===== src/rtl/dz_tx_scanner_pkg.sv =====
// rtl/dz_tx_scanner_pkg.sv - shared types and constants for the DZ11 transmit scanner
package dz_tx_scanner_pkg;

    localparam int DATA_W = 8;

    typedef enum logic [1:0] {
        ST_SCAN   = 2'd0,
        ST_READY  = 2'd1,
        ST_LOAD   = 2'd2,
        ST_SETTLE = 2'd3
    } scan_state_t;

endpackage


===== src/rtl/dz_tx_scanner_if.sv =====
// rtl/dz_tx_scanner_if.sv - CSR/TCR/TBUF and transmitter-array signals of the transmit scanner
interface dz_tx_scanner_if
    import dz_tx_scanner_pkg::*;
#(
    parameter int NLINES = 8,
    parameter int LW     = (NLINES > 1) ? $clog2(NLINES) : 1
);
    logic              clr;
    logic              mse;
    logic              tie;
    logic [NLINES-1:0] tcr;
    logic [NLINES-1:0] empty;
    logic              tbufWR;
    logic [DATA_W-1:0] tbufDATA;
    logic              trdy;
    logic [LW-1:0]     tline;
    logic [NLINES-1:0] txload;
    logic [DATA_W-1:0] txdata;
    logic              tirq;

    modport master (
        output clr, mse, tie, tcr, empty, tbufWR, tbufDATA,
        input  trdy, tline, txload, txdata, tirq
    );

    modport slave (
        input  clr, mse, tie, tcr, empty, tbufWR, tbufDATA,
        output trdy, tline, txload, txdata, tirq
    );
endinterface


===== src/rtl/dz_tx_scanner_line_decode.sv =====
// rtl/dz_tx_scanner_line_decode.sv - enabled one-hot decode of a line number
module dz_line_decode #(
    parameter int NLINES = 8,
    parameter int LW     = (NLINES > 1) ? $clog2(NLINES) : 1
) (
    input  logic [LW-1:0]     line,
    input  logic              en,
    output logic [NLINES-1:0] onehot
);
    always_comb begin
        onehot = '0;
        if (en) begin
            onehot[line] = 1'b1;
        end
    end
endmodule


===== src/rtl/dz_tx_scanner.sv =====
// rtl/dz_tx_scanner.sv - round-robin search for an enabled, empty transmitter and TBUF steering
module dz_tx_scanner
    import dz_tx_scanner_pkg::*;
#(
    parameter int NLINES = 8,
    parameter int LW     = (NLINES > 1) ? $clog2(NLINES) : 1
) (
    input  logic           clk,
    input  logic           rst_n,
    dz_tx_scanner_if.slave bus
);
    scan_state_t       state;
    logic [LW-1:0]     ptr;
    logic [NLINES-1:0] load_vec;

    function automatic logic [LW-1:0] next_line(input logic [LW-1:0] n);
        if (n == LW'(NLINES - 1)) begin
            return '0;
        end
        return n + 1'b1;
    endfunction

    // Strobe is formed from the registered tline, so it is valid only while READY holds it stable.
    dz_line_decode #(
        .NLINES(NLINES),
        .LW    (LW)
    ) u_decode (
        .line  (bus.tline),
        .en    ((state == ST_READY) && bus.tbufWR),
        .onehot(load_vec)
    );

    always_ff @(posedge clk or negedge rst_n) begin
        if (!rst_n) begin
            state      <= ST_SCAN;
            ptr        <= '0;
            bus.trdy   <= 1'b0;
            bus.tline  <= '0;
            bus.txload <= '0;
            bus.txdata <= '0;
            bus.tirq   <= 1'b0;
        end else if (bus.clr) begin
            state      <= ST_SCAN;
            ptr        <= '0;
            bus.trdy   <= 1'b0;
            bus.tline  <= '0;
            bus.txload <= '0;
            bus.txdata <= '0;
            bus.tirq   <= 1'b0;
        end else begin
            bus.tirq   <= 1'b0;
            bus.txload <= load_vec;
            case (state)
                ST_SCAN: begin
                    if (bus.mse) begin
                        if (bus.tcr[ptr] && bus.empty[ptr]) begin
                            bus.tline <= ptr;
                            bus.trdy  <= 1'b1;
                            bus.tirq  <= bus.tie;
                            state     <= ST_READY;
                        end else begin
                            ptr <= next_line(ptr);
                        end
                    end
                end
                ST_READY: begin
                    // A TBUF write wins over a simultaneous withdrawal of the line.
                    if (bus.tbufWR) begin
                        bus.txdata <= bus.tbufDATA;
                        bus.trdy   <= 1'b0;
                        state      <= ST_LOAD;
                    end else if (!bus.mse || !bus.tcr[bus.tline]) begin
                        bus.trdy <= 1'b0;
                        ptr      <= next_line(bus.tline);
                        state    <= ST_SCAN;
                    end
                end
                ST_LOAD: begin
                    ptr   <= next_line(bus.tline);
                    state <= ST_SETTLE;
                end
                ST_SETTLE: begin
                    // Gives the loaded UART a cycle to drop empty before it can be matched again.
                    state <= ST_SCAN;
                end
                default: begin
                    state <= ST_SCAN;
                end
            endcase
        end
    end
endmodule


===== src/flat_wrapper.sv =====
// flat-port wrapper written by rule: the top's interface ports become plain ports
module dz_tx_scanner_flat import dz_tx_scanner_pkg::*;
#(
    parameter int NLINES = 8,
    parameter int LW     = (NLINES > 1) ? $clog2(NLINES) : 1
)
  (clk, rst_n, bus_clr, bus_mse, bus_tie, bus_tcr, bus_empty, bus_tbufWR, bus_tbufDATA, bus_trdy, bus_tline, bus_txload, bus_txdata, bus_tirq);
  dz_tx_scanner_if #(.NLINES(NLINES), .LW(LW)) bus_i ();
  input  logic clk;
  input  logic rst_n;
  input wire logic [$bits(bus_i.clr)-1:0] bus_clr;
  input wire logic [$bits(bus_i.mse)-1:0] bus_mse;
  input wire logic [$bits(bus_i.tie)-1:0] bus_tie;
  input wire logic [$bits(bus_i.tcr)-1:0] bus_tcr;
  input wire logic [$bits(bus_i.empty)-1:0] bus_empty;
  input wire logic [$bits(bus_i.tbufWR)-1:0] bus_tbufWR;
  input wire logic [$bits(bus_i.tbufDATA)-1:0] bus_tbufDATA;
  output wire logic [$bits(bus_i.trdy)-1:0] bus_trdy;
  output wire logic [$bits(bus_i.tline)-1:0] bus_tline;
  output wire logic [$bits(bus_i.txload)-1:0] bus_txload;
  output wire logic [$bits(bus_i.txdata)-1:0] bus_txdata;
  output wire logic [$bits(bus_i.tirq)-1:0] bus_tirq;
  assign bus_i.clr = bus_clr;
  assign bus_i.mse = bus_mse;
  assign bus_i.tie = bus_tie;
  assign bus_i.tcr = bus_tcr;
  assign bus_i.empty = bus_empty;
  assign bus_i.tbufWR = bus_tbufWR;
  assign bus_i.tbufDATA = bus_tbufDATA;
  assign bus_trdy = bus_i.trdy;
  assign bus_tline = bus_i.tline;
  assign bus_txload = bus_i.txload;
  assign bus_txdata = bus_i.txdata;
  assign bus_tirq = bus_i.tirq;
  dz_tx_scanner #(.NLINES(NLINES), .LW(LW)) u_core (.clk(clk), .rst_n(rst_n), .bus(bus_i));
endmodule

===== config.mk =====
export PLATFORM = asap7
export DESIGN_NAME = dz_tx_scanner_flat
export DESIGN_NICKNAME = d
export VERILOG_FILES = /design/src/rtl/dz_tx_scanner_pkg.sv /design/src/rtl/dz_tx_scanner_if.sv /design/src/rtl/dz_tx_scanner_line_decode.sv /design/src/rtl/dz_tx_scanner.sv /design/src/flat_wrapper.sv
export SDC_FILE = /design/constraint.sdc
export NUM_CORES = 1
export LEC_CHECK = 0
export BUFFER_PORTS_ARGS = -buffer_cell BUFx2_ASAP7_75t_R
export CAP_MARGIN = 0
export CORE_UTILIZATION = 45
export CORNER = BC
export CTS_BUF_LIST = BUFx16f_ASAP7_75t_R
export DETAILED_ROUTE_END_ITERATION = 8
export GPL_ROUTABILITY_DRIVEN = 0
export MAX_ROUTING_LAYER = M5
export PLACE_DENSITY = 0.74
export REMOVE_ABC_BUFFERS = 1
export SETUP_SLACK_MARGIN = 5.0
export SYNTH_ARGS = -nofsm -noshare
export SYNTH_HDL_FRONTEND = slang
export SYNTH_SLANG_ARGS = --single-unit

===== constraint.sdc =====
# times in ps, capacitances in fF
create_clock -name clk -period 360 [get_ports clk]
set_input_delay 72 -clock clk [delete_from_list [all_inputs] [get_ports clk]]
set_output_delay 72 -clock clk [all_outputs]
set_load 3 [all_outputs]

==> Yosys cells after proc, flatten, opt, wreduce, memory -nomap -nowiden <==
Index checks and enable logic that the tools add are counted.
{ "word_totals": {"regBits": 26, "wordCells": 98} }
{ "op_classes": {"addsub": 2, "magnitude_cmp": 3, "n_eq_ne": 11, "muxes": 56, "n_reduce_logical": 19} }
{ "op_table": {"columns": ["op", "count"], "rows": [
  ["3-bit two-way mux", 14],
  ["8-bit two-way mux", 5],
  ["1-bit two-way mux", 25],
  ["3-bit != test, second input constant", 4],
  ["2-bit two-way mux", 5],
  ["2-bit nonzero test", 5],
  ["1-bit binary-select mux with 3-bit select", 3],
  ["3-bit one-hot mux with 3 select lines", 1],
  ["3-bit by 4-bit < comparator with 1-bit output, second input constant", 2],
  ["2-bit one-hot mux with 4 select lines", 1],
  ["3-bit by 1-bit adder with 3-bit output, second input constant", 2],
  ["3-bit == test, second input constant", 2],
  ["3-bit AND reduction", 2],
  ["5-bit AND reduction", 1],
  ["2-bit == test, second input constant", 2],
  ["4-bit != test, second input constant", 1],
  ["4-bit AND reduction", 1],
  ["4-bit nonzero test", 1],
  ["1-bit demux with 3-bit select", 1],
  ["3-bit by 1-bit >= comparator with 1-bit output, second input constant", 1],
  ["1-bit logical AND", 3],
  ["3-bit by 2-bit != test with 1-bit output, second input constant", 1],
  ["3-bit nonzero test", 1],
  ["2-bit by 1-bit == test with 1-bit output, second input constant", 1],
  ["other kinds (5)", 6]
]} }

==> Depth between registers and ports, before layout <==
{ "logic_depth": {"depth_word": 13, "depth_mapped": 7, "depth_no_buf": 6} }

==> By module <==
A second synthesis with hierarchy kept.
{ "hier_totals": {"cells_unflattened": 178, "area_unflattened_um2": 23.488} }
{ "modules_own_cells": {"columns": ["module", "n_inst", "cells_each", "area_each_um2"], "rows": [
  ["dz_tx_scanner", 1, 166, 22.351],
  ["dz_line_decode", 1, 12, 1.137]
]} }

==> Least setup slack after synthesis <==
Ideal clock, no wire load.
{ "synth_timing": {"path_kind": "input to register", "startpoint": "input port bus_empty[0]", "endpoint": "register u_core.ptr[0]", "arrival_time_ps": 201.3, "path_slack_ps": 143.8, "path_stages": 6, "n_path_buf": 0, "path_cell_list": "AND2x2 AO32x1 AOI211x1 OR4x1 NAND3x1 AO32x2"} }
{ "synth_between": {"elab_chain_len": 5} }
{ "synth_lines": {"columns": ["element", "line", "text"], "rows": [
  ["from (decl)", "flat_wrapper.sv:15", "input wire logic [$bits(bus_i.empty)-1:0] bus_empty;"],
  ["1-bit binary-select mux with 3-bit select", "dz_tx_scanner.sv:56", "if (bus.tcr[ptr] && bus.empty[ptr]) begin"],
  ["1-bit two-way mux (not written as such)", "dz_tx_scanner.sv:56", null],
  ["1-bit logical AND", "dz_tx_scanner.sv:56", null],
  ["3-bit != test (no source line)", null, null],
  ["5-bit AND reduction (no source line)", null, null],
  ["to (signal assigned)", "dz_tx_scanner.sv:62", "ptr <= next_line(ptr);"],
  ["to (signal assigned)", "dz_tx_scanner.sv:74", "ptr <= next_line(bus.tline);"],
  ["to (signal assigned)", "dz_tx_scanner.sv:79", "ptr <= next_line(bus.tline);"],
  ["to (decl)", "dz_tx_scanner.sv:13", "logic [LW-1:0] ptr;"]
]} }
Every way passes these cells. The select of a mux whose other input is x is not followed.
A chain may end at the register's enable or synchronous reset.

==> Worst setup path in the final report <==
{ "layout_timing": {"startpoint": "register, netlist name u_core.bus.tline[0]", "endpoint": "output port bus_tline[0]"} }
{ "layout_lines": {"columns": ["element", "line", "text"], "rows": [
  ["to (decl)", "flat_wrapper.sv:19", "output wire logic [$bits(bus_i.tline)-1:0] bus_tline;"]
]} }
No word-level cell between the ends.

==> summary.md <==
| Metric | Value |
|---|---|
| Vias per cell | 5.80 |
| Crit path launch | u_core.bus.tline[0] |
| Fraction of layout cells with a size suffix above 1 | 38.1% |
| Inserted Clock Buffers | 3 |
| GRT Max-Usage Layer | M2 |
| M4 Use GR | 1.74% |
| CP top delay family | flip-flops |
| Half-perimeter wire length after placement | ~320 um |
| Core region area | 46.3 um^2 |
| CTS Sinks | 26 |
| Cells on worst reg2reg path | 6 |
| Sequential power share | 29.1% |
| Critical Path Stages | 2 |
| Crit path DAT | 162 ps |
| Core Rows | 25 |
| Top FF cell, synth | DFFASRHQNx1 |
| Drt drc | 0 |
| Number of global-route vias before repair | 1,563 |
| RSZ-0062 raised after global routing | false |
| Seq/Total Area, Yosys | ~46% |
| Max IR drop VDD | approximately 3.5 mV |
| Most frequent cell after synthesis | INVx1 |
| Mapped cell area | approximately 21 um^2 |
| DRT Wirelength | around 390 um |
| Die Y-Extent | 8.88 um |
| CP max stage cell | DFFASRHQNx1 |
| Crit path max fanout | 13 |
| Net Switching | about 0.15 mW |
| GRT Overall Usage | 8.43% |
| Number of hold buffers added after cts | 0 |
| Max-slew headroom | 73.5% |
| Layout area overhead | 31.4% |
| Worst setup path endpoint | bus_tline[0] |
| Setup Viol. Count Final | 0 |
| Reg-to-reg startpoint | u_core.bus.tline[0] |
| Worst Skew | around 1.3 ps |
| Slew at the pin with the worst max-slew slack | 84.7 ps |
| Nets | about 260 |
| Util after Layout | around three fifths |
| Post-route setup TNS | 0 ps |
| Die width | 8.88 um |
| Net Sw Frac | 36.5% |
| IO buf count | 50 |
| Critical-path cell list | INVx1 -> BUFx2 |
| Post-CTS setup buffers | 0 |
| M2 GRT Util | 14.7% |
| Kind of critical path | register to output pin |
| Power Internal | 0.266 mW |
| DR pass1 iterations | 3 |
| Top cells by area, synth | DFFASRHQNx1 46%, AO22x1 6.2%, INVx1 5.9% |
| R2R Setup Slk | 135 ps |
| First-pass GRT wire length | 669 um |
| Status | completed |
| Via count | roughly 1,600 |
| Post-Synthesis Cells | approximately 150 |
| Gate power share | 43.9% |
| Reg clk slew, reported paths | 8 ps |
| Final period util | 64.9% |
| Final Max Tran Viols | 0 |
| DR WL/cell | approximately 1.4 um |
| Mapped Avg Cell Area | ~0.14 um^2 |
| Post-synth cell types | 33 |
| CTS root buf | BUFx16f |
| Crit path buffers/inverters | 2 |
| Clock share of power | 27.0% |
| FF+latch count, synth | 26 |
| Reg-to-reg endpoint | u_core.ptr[1] |
| Total power | approximately 0.42 mW |
| CP Launch Type | register |
| Worst hold stages | 2 |
| I/O Pins | 51 |
| Yosys top cell area share | around 46% |
| Largest net degree at the start of global routing | 27 |
| Max_cap viols | 0 |
| Inserted Diodes | 0 |
| Congestion Overflow GR | 0 |
| Power Density | approximately 15,000 nW/um^2 |
| Worst path required time | 288 ps |
| Worst path max stage delay | about 70 ps |
| Synthesis warning total | 1 |
| H-tree levels | 1 |
| Grt M3 use | 12.2% |
| Initial Util | between 40% and 50% |
| Setup crit end kind | output pin |
| Top cell type by total area after synthesis | DFFASRHQNx1 |
| Ys async rst share | between 90% and 100% |
| ANT nets after route | 0 |
| CTS tree | done |
| Max clock buf depth | 2 |
| Final hold vios | 0 |
| HP Class | register to register |
| Final Worst Setup Slack | 126 ps |
| Cts repair resizes | 0 |
| Die area | 78.9 um^2 |
| Most common library cells after synthesis | 29 x INVx1, 26 x DFFASRHQNx1, 12 x AND2x2, 12 x AND3x1, 10 x AO22x1 |
| Drt first-iter violations | 35 |
| Minimum clock period after layout | about 230 ps |
| Clk Latency, worst-skew pair | approximately 29 ps |
| Pleak | 13.5 nW |
| Max Fclk | between 4 and 5 GHz |
| Pre-CTS WS | between 100 and 150 ps |
[state kept, by name, summed over array words and instances (netlist names)]
| name | cells |
|---|---|
| u_core.bus.txload | 8 |
| u_core.bus.tirq | 1 |
| u_core.bus.tline | 3 |
| u_core.ptr | 3 |
| u_core.state | 2 |
| u_core.bus.txdata | 8 |
| u_core.bus.trdy | 1 |
[worst reg2reg max path: cells and delay by family, from the launching register on]
family	cells	stage delay, ps
AOI/OAI and AO/OA	4	79
buffers and inverters	1	39
DFF	1	70
and+or+nand+nor	1	24
[area by class of cell]
type,instances,area [um^2]
multi-input cells,90,9.58
inverters,31,1.39
clock buffers,3,0.962
fillers,262,18.3
tie cells,26,1.14
flip-flops and latches,26,9.86
repair buffers,50,3.65
well taps,50,1.46
[per-layer routing]
layer  vias to the layer above  routed length [um]
M7                           -                   0
M6                           0                   0
M5                           0                  28
M4                          32                  32
M3                          94                 185
M2                         843                 148
M1                         632                   -
[kinds of logic (layout without fill, tap and decap cells)]
kind of cell           Yosys count  in the layout  share of synthesized area (%)
AND/OR/NAND/NOR                 50             50                           21.9
buffers and inverters           36             84                           8.68
AO/OA/AOI/OAI                   35             35                           19.3
flip-flops                      26             26                           46.2
XOR/XNOR                         5              5                           3.76
other                            1             26                          0.205
[cell usage in the layout (no fill, tap or decap), types with 2 or more instances in the layout]
cell | synthesis | layout
BUFx2 | 2 | 50
INVx1 | 29 | 29
DFFASRHQNx1 | 26 | 26
TIEHIx1 | 1 | 26
AND2x2 | 12 | 12
AND3x1 | 12 | 12
AO22x1 | 10 | 10
AO21x1 | 9 | 9
NOR2x1 | 7 | 7
NAND2x1 | 5 | 5
OA211x2 | 4 | 4
OR3x1 | 3 | 3
OR2x2 | 3 | 3
XNOR2x2 | 3 | 3
BUFx16f | 0 | 3
INVx2 | 2 | 2
AO32x1 | 2 | 2
AND4x2 | 2 | 2
OAI21x1 | 2 | 2
AOI211x1 | 2 | 2
XOR2x2 | 2 | 2
AO32x2 | 2 | 2
[worst min path at each step]
stage	start	to	slack (ps)
floorplan	u_core.ptr[2]	u_core.ptr[2]	48
global placement	u_core.bus.txdata[0]	u_core.bus.txdata[0]	46
detailed placement	u_core.bus.txdata[3]	u_core.bus.txdata[3]	46
CTS	u_core.bus.txdata[3]	u_core.bus.txdata[3]	46
global route	u_core.bus.txdata[4]	u_core.bus.txdata[4]	49
finish	u_core.bus.txdata[3]	u_core.bus.txdata[3]	46
[per-stage QoR]
stage          instance area [um^2]  hold slack [ps]  std cells
3_5_place_dp                   27.1             45.9        273
4_1_cts                        28.0             46.5        276
6_report                       28.0             46.5        276
2_1_floorplan                  22.0             48.4        173
3_3_place_gp                   27.1             46.1        273
5_1_grt                        28.0             48.9        276
[power by group through the flow]
stage	clock [mW]	combinational, mW	sequential, mW
2_1_floorplan	0	0.152	0.119
3_3_place_gp	0	0.183	0.123
3_5_place_dp	0	0.184	0.123
4_1_cts	0.114	0.184	0.122
5_1_grt	0.117	0.193	0.124
6_report	0.113	0.184	0.122
Note: power is estimated with default switching activity, not from simulation.
